`src/rtl/serial_sub8_pkg.sv`:
```
// Shared types and constants for the bit-serial subtractor.
package serial_sub8_pkg;

   // Default operand width; the result carries one extra bit for the borrow.
   localparam int W_DEFAULT = 8;

   // Sequencer states; encodings are fixed so other blocks can decode them.
   typedef enum logic [1:0] {
      ST_IDLE = 2'd0,
      ST_RUN  = 2'd1,
      ST_DONE = 2'd2
   } state_t;

endpackage : serial_sub8_pkg

```
`src/rtl/serial_sub8_full_sub1.sv`:
```
// One-bit full subtractor: diff = a - b - bin, bout = borrow out.
module full_sub1 (
   input  logic a,
   input  logic b,
   input  logic bin,
   output logic diff,
   output logic bout
);

   // Borrow is raised when b exceeds a, or when they are equal and a borrow came in.
   always_comb begin
      diff = a ^ b ^ bin;
      bout = (~a & b) | (~(a ^ b) & bin);
   end

endmodule : full_sub1

```
`src/rtl/serial_sub8.sv`:
```
// Bit-serial W-bit subtractor d = x - y, one bit per clock, LSB first,
// with a start/done handshake. d[W] is the final borrow (x < y unsigned).
module serial_sub8
   import serial_sub8_pkg::*;
#(
   parameter int W = W_DEFAULT
) (
   input  logic         clk,
   input  logic         rst_n,
   input  logic         start,
   input  logic [W-1:0] x,
   input  logic [W-1:0] y,
   output logic         busy,
   output logic         done,
   output logic [W:0]   d
);

   localparam int CW = (W > 1) ? $clog2(W) : 1;

   state_t        state_q, state_d;
   logic [W-1:0]  xs_q;
   logic [W-1:0]  ys_q;
   logic [W-1:0]  res_q;
   logic          b_q;
   logic [CW-1:0] cnt_q;
   logic [W:0]    d_q;

   logic          diff_w;
   logic          bout_w;
   logic          last_bit;

   // The counter holds the index of the bit being processed this cycle.
   assign last_bit = (cnt_q == CW'(W - 1));

   full_sub1 u_full_sub1 (
      .a    (xs_q[0]),
      .b    (ys_q[0]),
      .bin  (b_q),
      .diff (diff_w),
      .bout (bout_w)
   );

   // State register; reset drops straight back to IDLE without a clock.
   always_ff @(posedge clk or negedge rst_n) begin
      if (!rst_n) begin
         state_q <= ST_IDLE;
      end else begin
         state_q <= state_d;
      end
   end

   // Next-state logic: start is only honoured in IDLE, DONE lasts one cycle.
   always_comb begin
      state_d = state_q;
      unique case (state_q)
         ST_IDLE: if (start)    state_d = ST_RUN;
         ST_RUN:  if (last_bit) state_d = ST_DONE;
         ST_DONE:               state_d = ST_IDLE;
         default:               state_d = ST_IDLE;
      endcase
   end

   // Output decode: busy covers RUN and DONE, done flags the DONE cycle.
   always_comb begin
      busy = 1'b0;
      done = 1'b0;
      unique case (state_q)
         ST_IDLE: ;
         ST_RUN:  busy = 1'b1;
         ST_DONE: begin
            busy = 1'b1;
            done = 1'b1;
         end
         default: ;
      endcase
   end

   // Datapath: capture operands on accept, then shift one bit per RUN cycle;
   // d is only written on the last bit so it holds across later RUNs.
   always_ff @(posedge clk or negedge rst_n) begin
      if (!rst_n) begin
         xs_q  <= '0;
         ys_q  <= '0;
         res_q <= '0;
         b_q   <= 1'b0;
         cnt_q <= '0;
         d_q   <= '0;
      end else begin
         unique case (state_q)
            ST_IDLE: begin
               if (start) begin
                  xs_q  <= x;
                  ys_q  <= y;
                  res_q <= '0;
                  b_q   <= 1'b0;
                  cnt_q <= '0;
               end
            end
            ST_RUN: begin
               res_q <= {diff_w, res_q[W-1:1]};
               xs_q  <= {1'b0, xs_q[W-1:1]};
               ys_q  <= {1'b0, ys_q[W-1:1]};
               b_q   <= bout_w;
               cnt_q <= cnt_q + CW'(1);
               if (last_bit) begin
                  d_q <= {bout_w, diff_w, res_q[W-1:1]};
               end
            end
            default: ;
         endcase
      end
   end

   assign d = d_q;

endmodule : serial_sub8

```
`config.mk`:
```
export PLATFORM = ihp-sg13g2
export DESIGN_NAME = serial_sub8
export DESIGN_NICKNAME = d
export VERILOG_FILES = /design/src/rtl/serial_sub8_pkg.sv /design/src/rtl/serial_sub8_full_sub1.sv /design/src/rtl/serial_sub8.sv
export SDC_FILE = /design/constraint.sdc
export NUM_CORES = 1
export LEC_CHECK = 0
export BUFFER_PORTS_ARGS = -buffer_cell sg13g2_buf_4
export CORE_UTILIZATION = 45
export CTS_BUF_LIST = sg13g2_buf_16
export DETAILED_ROUTE_END_ITERATION = 8
export GPL_ROUTABILITY_DRIVEN = 0
export PLACE_DENSITY = 0.67
export SLEW_MARGIN = 20
export SYNTH_ARGS = -nofsm -noshare
export SYNTH_HDL_FRONTEND = slang
export SYNTH_SLANG_ARGS = --single-unit
```
`constraint.sdc`:
```
create_clock -name clk -period 1.2 [get_ports clk]
set_input_delay 0.24 -clock clk [delete_from_list [all_inputs] [get_ports clk]]
set_output_delay 0.24 -clock clk [all_outputs]
set_load 0.01 [all_outputs]
```
# Yosys cells after proc, flatten, opt, wreduce, memory -nomap -nowiden
# Cells that the tools add are included.
# totals
reg_bits,39
input_bits,19
output_inout_bits,11
elab_cells,41
# classes
n_addsub,1
eq_ne,5
muxes,15
bitwise,7
reduce_logical,6
# ops
cell,count
8-bit one-hot mux with 2 select lines,3
8-bit 2-to-1 mux,3
3-bit one-hot mux with 2 select lines,1
2-bit AND reduction,3
2-bit 2-to-1 mux,2
2-bit != test (second input constant),2
2-bit one-hot mux with 2 select lines,1
3-bit by 1-bit adder with 3-bit output (second input constant),1
3-bit equality test (second input constant),1
1-bit 2-to-1 mux,3
3-bit 2-to-1 mux,1
1-bit AND,2
2-bit by 1-bit equality test with 1-bit output (second input constant),1
2-bit equality test (second input constant),1
2-bit logical NOT,1
1-bit inverter,2
1-bit one-hot mux with 2 select lines,1
2-bit nonzero test,1
2-bit OR reduction,1
1-bit bitwise XOR,2
1-bit bitwise OR,1

# Longest topological paths before layout
# Gate-level depths: netlist (run 1).
# logic_depth
depth_word,5
mapped_depth,5
mapped_depth_nobuf,3

# Hierarchy
# From an unflattened synthesis (run 1), not the netlist that was laid out.
# hier_totals
hier_cells,130
hier_area_um2,3164.3
# by_module_without_submodules
mod,n_inst,cells_per_inst,area_each_um2,seq_area_each_um2
serial_sub8,1,125,3111.7,1861.6
full_sub1,1,5,52.6,0.0

# Least setup slack after synthesis (run 1)
# No wires, ideal clock.
# synth_path
path_kind,reg2reg
from,reg state_q[0]
to,reg xs_q[0]
setup_time_ns,0.122
arrival_ns,0.747
required_ns,1.078
setup_slack_ns,0.331
stages_incl_launch_ff,6
path_buffers,2
period_less_slack_ns,0.869
cell_sequence,dfrbpq_1 nor2_2 or2_1 buf_4 buf_8 mux2_1
# synth_between
elab_chain_len,3
elab_cells_between_ends,6
cone_classes,eq/ne: 2; mux: 1; reduce/logical: 3
# synth_rtl
item,line_no,source
from (decl),serial_sub8.sv:20,"state_t state_q, state_d;"
from (signal assigned),serial_sub8.sv:48,state_q <= state_d;
2-bit by 1-bit equality test with 1-bit output or 2-bit logical NOT (tied branches),serial_sub8.sv:89,unique case (state_q)
2-bit nonzero test (no line) or 2-bit != test (tied branches),-,
2-bit AND reduction (no line),-,
to (signal assigned),serial_sub8.sv:101,"xs_q <= {1'b0, xs_q[W-1:1]};"
to (decl),serial_sub8.sv:21,logic [W-1:0] xs_q;
# Several ways; a longest one is shown, not always the timed one.
# A chain may end at the register's enable or synchronous reset.

# Final worst setup path (run 1)
# layout_path
from,reg state_q[1]
to,out busy
# layout_between
elab_chain_len,3
elab_cells_between_ends,4
cone_classes,eq/ne: 2; mux: 1; reduce/logical: 1
# layout_rtl
item,line_no,source
2-bit equality test or 2-bit by 1-bit equality test with 1-bit output (tied branches),serial_sub8.sv:67,unique case (state_q)
2-bit OR reduction (no line) (*),-,
1-bit 2-to-1 mux (*),serial_sub8.sv:67,
to (decl),serial_sub8.sv:13,"output logic busy,"
# Every way passes the cells marked *; elsewhere a longest branch is shown, timed or not.

==> flow_summary.yaml, run 1 <==
detailed_routing:
  routed_wl_mm: 4.73
  detailroute.via_count: 1095
  drc: 0
  antenna_left: 0
  drtIter0Drc: 23
  via_per_inst: 5.82
  firstDrtPassIters: 4
  wire_per_inst_um: 25.2
clock_tree:
  clk_latency_ps: 160
  ctsHoldBuffers: 0
  cts_tree: "done"
  cts_root_buf: "buf_16"
  h-tree-depth: 3
  numCtsBuffers: 9
  cts_resized: 0
  clkSinkCount: 38
  path_clk_slew_ps: 20
  clockBufferDepth: 2
outcome:
  status: "finished, final reports clean"
setup_path:
  worstSetupStartpoint: "state_q[1]"
  critical_path.top_delay_family: "buffers and inverters"
  slowest_stage: "dfrbpq_1"
  reg2reg_to: "ys_q[1]"
  critPathCaptureType: "output pin"
  timing.rr.start: "state_q[1]"
  cp_num_cells: 4
  critPathArrivalTime_ps: 840
  slowest_delay_ps: 200
  cp_data_required_time_ps: 960
  crit_type: "reg -> out"
  start_kind: "flip-flop"
  r2r_slack_ps: 160
  cp_cell_sequence: "nand2b_2 -> buf_2 -> nand2b_1 -> buf_4"
  crit_buf_inv: 2
  reg2regPathDepth: 4
  crit_fanout: 8
placed_design:
  hpwl_mm: 3.61
  io_buffer_count: 29
sta:
  fanout_violations: 0
  finalSetupViolCount: 0
  maxSlewHeadroom_pct: 89.5
  clock_skew_ps: 4.73
  fin_crit_ps: 1080
  final_max_slew_viol_count: 0
  max_clock_freq_mhz: 930
  period_share_pct: 89.6
  setup_tns_ps: 0
  rsz0062_at_grt: "false"
  hold_violations: 0
  worst_pin_slew_ps: 263
synthesis:
  synth-simple-area-share_pct: 7.39
  ys_ff_latch: 38
  syn_area_um2: 3170
  synth_comb_area_leader: "multiplexers"
  seq_area_frac_synth_pct: 58.8
  syn_nets: 153
  syn_inst: 134
  synthMuxAreaShare_pct: 21.2
  synth_area_leaders: "dfrbpq_1 (59%), mux2_1 (21%), a21o_1 (3.6%)"
  synth_top_area_share_pct: 58.8
  synth-warning-count: 1
  yosysTopAreaCell: "dfrbpq_1"
  synth_compound_area_share_pct: 7.33
  synthXorXnorAreaFrac_pct: 0.916
  synth_cell_type_count: 22
  avgSynthCellArea_um2: 23.6
global_routing:
  grt_pass1_wl_mm: 7.73
  grtUsagemetal4_pct: 0
  use_metal2_pct: 11.9
  grt_pass1_vias: 1202
  grt_usage_pct: 4.99
  grt-ovfl-total: 0
  grtUsagemetal3_pct: 8.47
  antenna_found_initial: 0
  grt_most_used_layer: "Metal2"
  grt_max_degree: 9
die:
  pin_count: 30
  well_tap_count: 0
  die-height_um: 119
  die_width_um: 119
  fp.dieArea_um2: 14100
  rows: 21
  initial_core_util_pct: 47.8
  core_um2: 6630
flow_run:
  maxCapViolCount: 0
power:
  p_leak_nw: 197
  peakVddDrop_uv: 16900
  p_total_mw: 5.56
  power-per-cell-area_nw_per_um2: 1370
finish:
  final_nets: 207
  area_growth_pct: 27.7
  drive_above_1_share_pct: 23.9
  diodes: 0
min_path:
  min_path_type: "in -> async"
-- synthesized netlist by cell type --
| cell | instances |
|---|---|
| dfrbpq_1 | 38 |
| mux2_1 | 37 |
| o21ai_1 | 12 |
| a21o_1 | 9 |
| and2_1 | 6 |
| nor2b_1 | 4 |
| buf_4 | 3 |
| buf_8 | 3 |
| inv_1 | 3 |
| nor2_1 | 3 |
| or2_1 | 3 |
| and3_1 | 2 |
| nand2_1 | 2 |
| a21oi_1 | 1 |
| buf_2 | 1 |
| nand2b_1 | 1 |
| nand2b_2 | 1 |
| nand3_1 | 1 |
| nand4_1 | 1 |
| nor2_2 | 1 |
| xnor2_1 | 1 |
| xor2_1 | 1 |
-- layer usage --
layer	wire (µm)	vias up
Metal2	2520	476
Metal5	0	-
Metal1	-	609
Metal3	2160	10
Metal4	50	0
-- repair_timing --
action / 4_1_cts / 5_1_grt
endpoints found under the hold margin: 0 / 0
setup buffers: 0 / 6
endpoints found under the setup margin: 0 / 1
-- layout make-up --
type                            count  area [µm²]
Sequential cell                    38        1860
Timing Repair Buffer               50         582
Clock inverter                      2        10.9
Multi-Input combinational cell     86        1170
Fill cell                         325        2580
Inverter                            3        16.3
Clock buffer                        9         408
-- cells by family (layout without fill, tap and decap cells) --
kind of cell              after synthesis  count (layout)
xor gates and xnor gates                2               2
AOI/OAI and AO/OA                      22              22
and+or+nand+nor                        25              25
buffers and inverters                  10              64
muxes                                  37              37
DFF                                    38              38
-- cells in the final DEF (no fill, tap or decap) --
cell,count
a21o_1,9
a21oi_1,1
and2_1,6
and3_1,2
buf_1,16
buf_16,9
buf_2,5
buf_4,29
dfrbpq_1,38
inv_1,5
mux2_1,37
nand2_1,2
nand2b_1,1
nand2b_2,1
nand3_1,1
nand4_1,1
nor2_1,3
nor2_2,1
nor2b_1,4
o21ai_1,12
or2_1,3
xnor2_1,1
xor2_1,1
-- how the worst max path moves through the flow --
stage | to | slack [ps]
floorplan | xs_q[0] | 330
global placement | ys_q[4] | 180
detailed placement | ys_q[6] | 120
CTS | busy | 40
global route | busy | 60
finish | busy | 120
-- report_power, final --
part	internal [mW]	switching [mW]
Combinational	0.864	0.490
Sequential	2.48	0.234
Clock	1.09	0.401
-- per-stage QoR --
stage	hold WS [ps]	cell area [µm²]	setup WS [ps]	util (%)	cells
floorplan	279	3170	331	-	134
global placement	291	3580	183	54.1	171
detailed placement	296	3580	123	54.1	171
CTS	286	4000	41.7	60.4	182
global route	280	4050	60.5	61.0	188
finish	289	4050	124	61.0	188
-- flip-flops by register name (all words and copies together), names as in the netlist --
| signal | cells |
|---|---|
| res_q | 7 |
| cnt_q | 3 |
| state_q | 2 |
| d | 9 |
| b_q | 1 |
| ys_q | 8 |
| xs_q | 8 |
-- worst reg2reg max path: cells and delay by family (launching register included) --
kind / cells / stage delay (ps)
buffers and inverters: 2 / 370
flip-flops: 1 / 210
multiplexers: 1 / 210
AND/OR/NAND/NOR: 1 / 130
Note: power is estimated with default switching activity, not from simulation.
==> run 2: changes to the inputs <==
REMOVE_ABC_BUFFERS = 1   (was unset)
==> run 2 against run 1 <==
Sequential share of layout area up 0.48 points; count of clock-buffer cells in the layout unchanged; sequential cell count unchanged; clock skew fell by 0.79 ps; worst hold slack better by 11 ps; sequential power is essentially flat; maximum frequency decreased by 1.3%; largest cell class unchanged; largest power group unchanged.
==> flow_summary.yaml, run 2 (synthesis results as in run 1) <==
outcome:
  status: "finished, final reports clean"
power:
  seqPwrFrac_pct: 49.0
  p_leak_nw: 202
  power.switching_mw: 1.13
  internal-power_mw: 4.40
  pwr-share-clk_pct: 27.0
  peakVddDrop_uv: 33800
  comb_power_share_pct: 24.0
  p_total_mw: 5.53
  power-per-cell-area_nw_per_um2: 1380
  sw_frac_of_total_pct: 20.5
finish:
  drive_above_1_share_pct: 23.0
  final_cell_mix: "dfrbpq_1 (38), mux2_1 (37), buf_4 (29), buf_1 (14), o21ai_1 (12)"
  area_growth_pct: 26.4
  layout_commonest_cell: "dfrbpq_1"
  fillCellCount: 316
  diodes: 0
  largest_reg_flops: 9
  final_nets: 202
  final_area_um2: 4000
clock_tree:
  cts_tree: "done"
  clk_latency_ps: 160
  numCtsBuffers: 9
  clkSinkCount: 38
  ctsHoldBuffers: 0
  cts_post_setup_buffers_inserted: 0
  cts_resized: 0
  cts_root_buf: "buf_16"
  path_clk_slew_ps: 20
  clockBufferDepth: 2
  h-tree-depth: 3
sta:
  max_clock_freq_mhz: 918
  rsz0062_at_grt: "false"
  worst_pin_slew_ps: 248
  setup_tns_ps: 0
  final_max_slew_viol_count: 0
  fin_crit_ps: 1090
  holdWs_ps: 300
  fanout_violations: 0
  maxSlewHeadroom_pct: 90.1
  hold_violations: 0
  period_share_pct: 90.8
  clock_skew_ps: 3.94
  finalSetupViolCount: 0
placed_design:
  io_buffer_count: 29
  hpwl_mm: 3.82
  placed_area_um2: 3580
global_routing:
  antenna_found_initial: 0
  grt_pass1_vias: 1181
  grt_pass1_wl_mm: 7.78
  grt-ovfl-total: 0
  grt_usage_pct: 5.12
  grt_max_degree: 9
setup_path:
  crit_type: "reg -> out"
  cp_cell_sequence: "buf_2 -> nor2b_1 -> nand2b_1 -> buf_4"
  start_kind: "flip-flop"
  slowest_delay_ps: 230
  critPathArrivalTime_ps: 850
  cp_data_required_time_ps: 960
  slowest_stage: "dfrbpq_1"
  critPathCaptureType: "output pin"
  crit_fanout: 6
detailed_routing:
  firstDrtPassIters: 4
  detailroute.via_count: 1097
  drtIter0Drc: 49
  routed_wl_mm: 4.94
  drc: 0
  via_per_inst: 5.99
  antenna_left: 0
  wire_per_inst_um: 27.0
die:
  fp.dieArea_um2: 14100
  initial_core_util_pct: 47.8
  rows: 21
  well_tap_count: 0
  die_width_um: 119
  die-height_um: 119
  core_um2: 6630
  pin_count: 30
flow_run:
  maxCapViolCount: 0
min_path:
  min_path_type: "in -> async"
==> run 2: changes by cell type in the layout (fill, tap and decap cells not counted), sizes merged <==
cell and delta:
buf -5
==> run 2: path summary, 6_finish.rpt <==
| check | startpoint | slack [ps] | cells past startpoint | to |
|---|---|---|---|---|
| worst min-delay path | rst_n | 300 | 1 | d[3] |
| worst min register to register | d[8] | 300 | 2 | d[8] |
| worst max-delay path | state_q[1] | 110 | 4 | busy |
| min in group clk | d[8] | 300 | 2 | d[8] |
| worst max register to register | state_q[1] | 160 | 4 | xs_q[0] |
| max in group asynchronous | rst_n | 500 | 3 | res_q[7] |
==> run 2: per-stage QoR <==
| step | utilization, % | setup slack (ps) | std cells |
|---|---|---|---|
| after CTS | 60.4 | 55.4 | 183 |
| after global routing | 60.4 | 27.8 | 183 |
| final | 60.4 | 110 | 183 |
| after floorplan | - | 104 | 127 |
| after global placement | 54.1 | 152 | 172 |
| after detailed placement | 54.1 | 127 | 172 |
==> run 2: metal layers <==
layer | vias up | track usage [%] | wire length (µm)
Metal4 | 0 | 0 | 24
Metal3 | 6 | 7.93 | 2190
Metal1 | 593 | - | -
Metal2 | 498 | 13.2 | 2720
Metal5 | - | 0 | 0
==> run 2: layout make-up <==
type                       count  area (µm²)  share of cell area [%]
multi-input combinational     86        1170                    29.1
clock inverter                 2        10.9                   0.272
inverter                       3        16.3                   0.408
clock buffer                   9         408                    10.2
sequential                    38        1860                    46.5
timing repair buffer          45         541                    13.5
==> run 2: critical path: cells and delay by family, from the launching register on <==
kind                   cells  cell delay [ps]
buffers and inverters      2              240
DFF                        1              230
and+or+nand+nor            2              230
==> run 2: power by group through the flow <==
stage / Sequential (mW) / Combinational [mW] / Clock [mW]
2_1_floorplan: 2.68 / 0.914 / 0
3_3_place_gp: 2.71 / 1.29 / 0
3_5_place_dp: 2.72 / 1.34 / 0
4_1_cts: 2.72 / 1.35 / 1.51
5_1_grt: 2.76 / 1.46 / 1.56
6_report: 2.71 / 1.33 / 1.49
==> run 3: changes to the inputs <==
==> constraint.sdc (replaced) <==
create_clock -name clk -period 1.2 [get_ports clk]
set_input_delay 0.06 -clock clk [delete_from_list [all_inputs] [get_ports clk]]
set_output_delay 0.06 -clock clk [all_outputs]
set_load 0.01 [all_outputs]
==> run 3 against run 2 <==
Clock power hardly changed; critical path depth unchanged; global-route usage is 0.19 points higher; register-to-register slack worse by 70 ps; sequential power barely moved; maximum frequency fell by 1.7%; count of clock-buffer cells in the layout unchanged; sequential share of layout area is 0.13 points higher; critical endpoint is now ys_q[0].
==> flow_summary.yaml, run 3 (synthesis results as in run 1) <==
outcome:
  status: "finished, final reports clean"
detailed_routing:
  wl_metal4_um: 45
  antenna_left: 0
  detailroute.via_count: 1093
  drtIter0Drc: 62
  wl_metal2_mm: 2.79
  maxUsedRoutingLayer: "Metal4"
  via_per_inst: 6.07
  firstDrtPassIters: 4
  routed_wl_mm: 4.96
  route.metal3.wl_mm: 2.12
  drc: 0
  wire_per_inst_um: 27.6
setup_path:
  worstSetupStartpoint: "state_q[0]"
  crit_fanout: 7
  crit_buf_inv: 1
  cp_cell_sequence: "nor2_2 -> or2_1 -> buf_1 -> mux2_1"
  crit_type: "reg -> reg"
  critPathCaptureType: "flip-flop"
  critPathArrivalTime_ps: 1150
  slowest_delay_ps: 230
  critical_path.top_delay_family: "simple AND/OR/NAND/NOR gates"
  timing.rr.start: "state_q[0]"
  start_kind: "flip-flop"
  slowest_stage: "dfrbpq_1"
  cp_data_required_time_ps: 1240
sta:
  final_max_slew_viol_count: 0
  fanout_violations: 0
  maxSlewHeadroom_pct: 86.9
  fin_crit_ps: 1110
  clock_skew_ps: 2.02
  rsz0062_at_grt: "false"
  setup_ws_ps: 91.0
  worst_pin_slew_ps: 328
  finalSetupViolCount: 0
  setup_tns_ps: 0
  period_share_pct: 92.4
  hold_violations: 0
  max_clock_freq_mhz: 902
power:
  power-per-cell-area_nw_per_um2: 1390
  peakVddDrop_uv: 7120
  p_leak_nw: 200
global_routing:
  grt_usage_pct: 5.31
  grt_pass1_wl_mm: 7.96
  grt_max_degree: 9
  antenna_found_initial: 0
  grt-ovfl-total: 0
  grt_pass1_vias: 1164
die:
  rows: 21
  well_tap_count: 0
  die-height_um: 119
  initial_core_util_pct: 47.8
  die_width_um: 119
  fp.dieArea_um2: 14100
  pin_count: 30
  core_um2: 6630
flow_run:
  maxCapViolCount: 0
clock_tree:
  clkSinkCount: 38
  cts_root_buf: "buf_16"
  h-tree-depth: 3
  cts_post_setup_buffers_inserted: 0
  cts_resized: 0
  ctsHoldBuffers: 0
  cts_tree: "done"
  path_clk_slew_ps: 20
  clk_latency_ps: 160
  numCtsBuffers: 9
  clockBufferDepth: 2
finish:
  final_nets: 199
  drive_above_1_share_pct: 23.3
  largest_reg_flops: 9
  diodes: 0
  final_cell_mix: "dfrbpq_1 (38), mux2_1 (37), buf_4 (31), o21ai_1 (12), buf_1 (11)"
  layout_commonest_cell: "dfrbpq_1"
  area_growth_pct: 26.1
placed_design:
  hpwl_mm: 3.75
  io_buffer_count: 29
  pre_cts_slack_ps: 101
min_path:
  min_path_type: "in -> async"
==> run 3: cell count changes in the layout (fill, tap and decap cells not counted), sizes merged <==
cell	previous run	this run
buf	54	51
==> run 3: layout make-up <==
class | count | area (µm²)
repair buffers | 42 | 530
clock inverters | 2 | 10.9
multi-input cells | 86 | 1170
fillers | 333 | 2640
clock buffers | 9 | 408
inverters | 3 | 16.3
flip-flops and latches | 38 | 1860
==> run 3: worst paths after layout <==
path	endpoint	cells past startpoint	slack, ps
setup / recovery	ys_q[0]	4	90
hold / removal	cnt_q[1]	1	110
setup reg to reg	ys_q[0]	4	90
hold reg to reg	d[8]	2	300
max in group asynchronous	d[0]	2	800
min in group clk	ys_q[7]	3	140
==> run 3: stage by stage <==
step,hold WS (ps),total power [mW],util [%],cells,cell area [µm²]
global route,108,5.80,60.2,180,3990
CTS,107,5.59,60.2,180,3990
floorplan,157,3.59,-,127,3040
finish,111,5.54,60.2,180,3990
detailed placement,274,4.06,53.9,169,3570
global placement,274,4.02,53.9,169,3570
==> run 3: routing by layer <==
metal | vias up | GRT usage, %
Metal1 | 595 | -
Metal2 | 485 | 13.9
Metal3 | 13 | 8.04
Metal4 | 0 | 0
Metal5 | - | 0
==> run 3: report_power, final <==
group / total, mW / internal [mW] / switching, mW
sequential: 2.71 / 2.48 / 0.234
clock: 1.50 / 1.09 / 0.410
combinational: 1.33 / 0.841 / 0.490
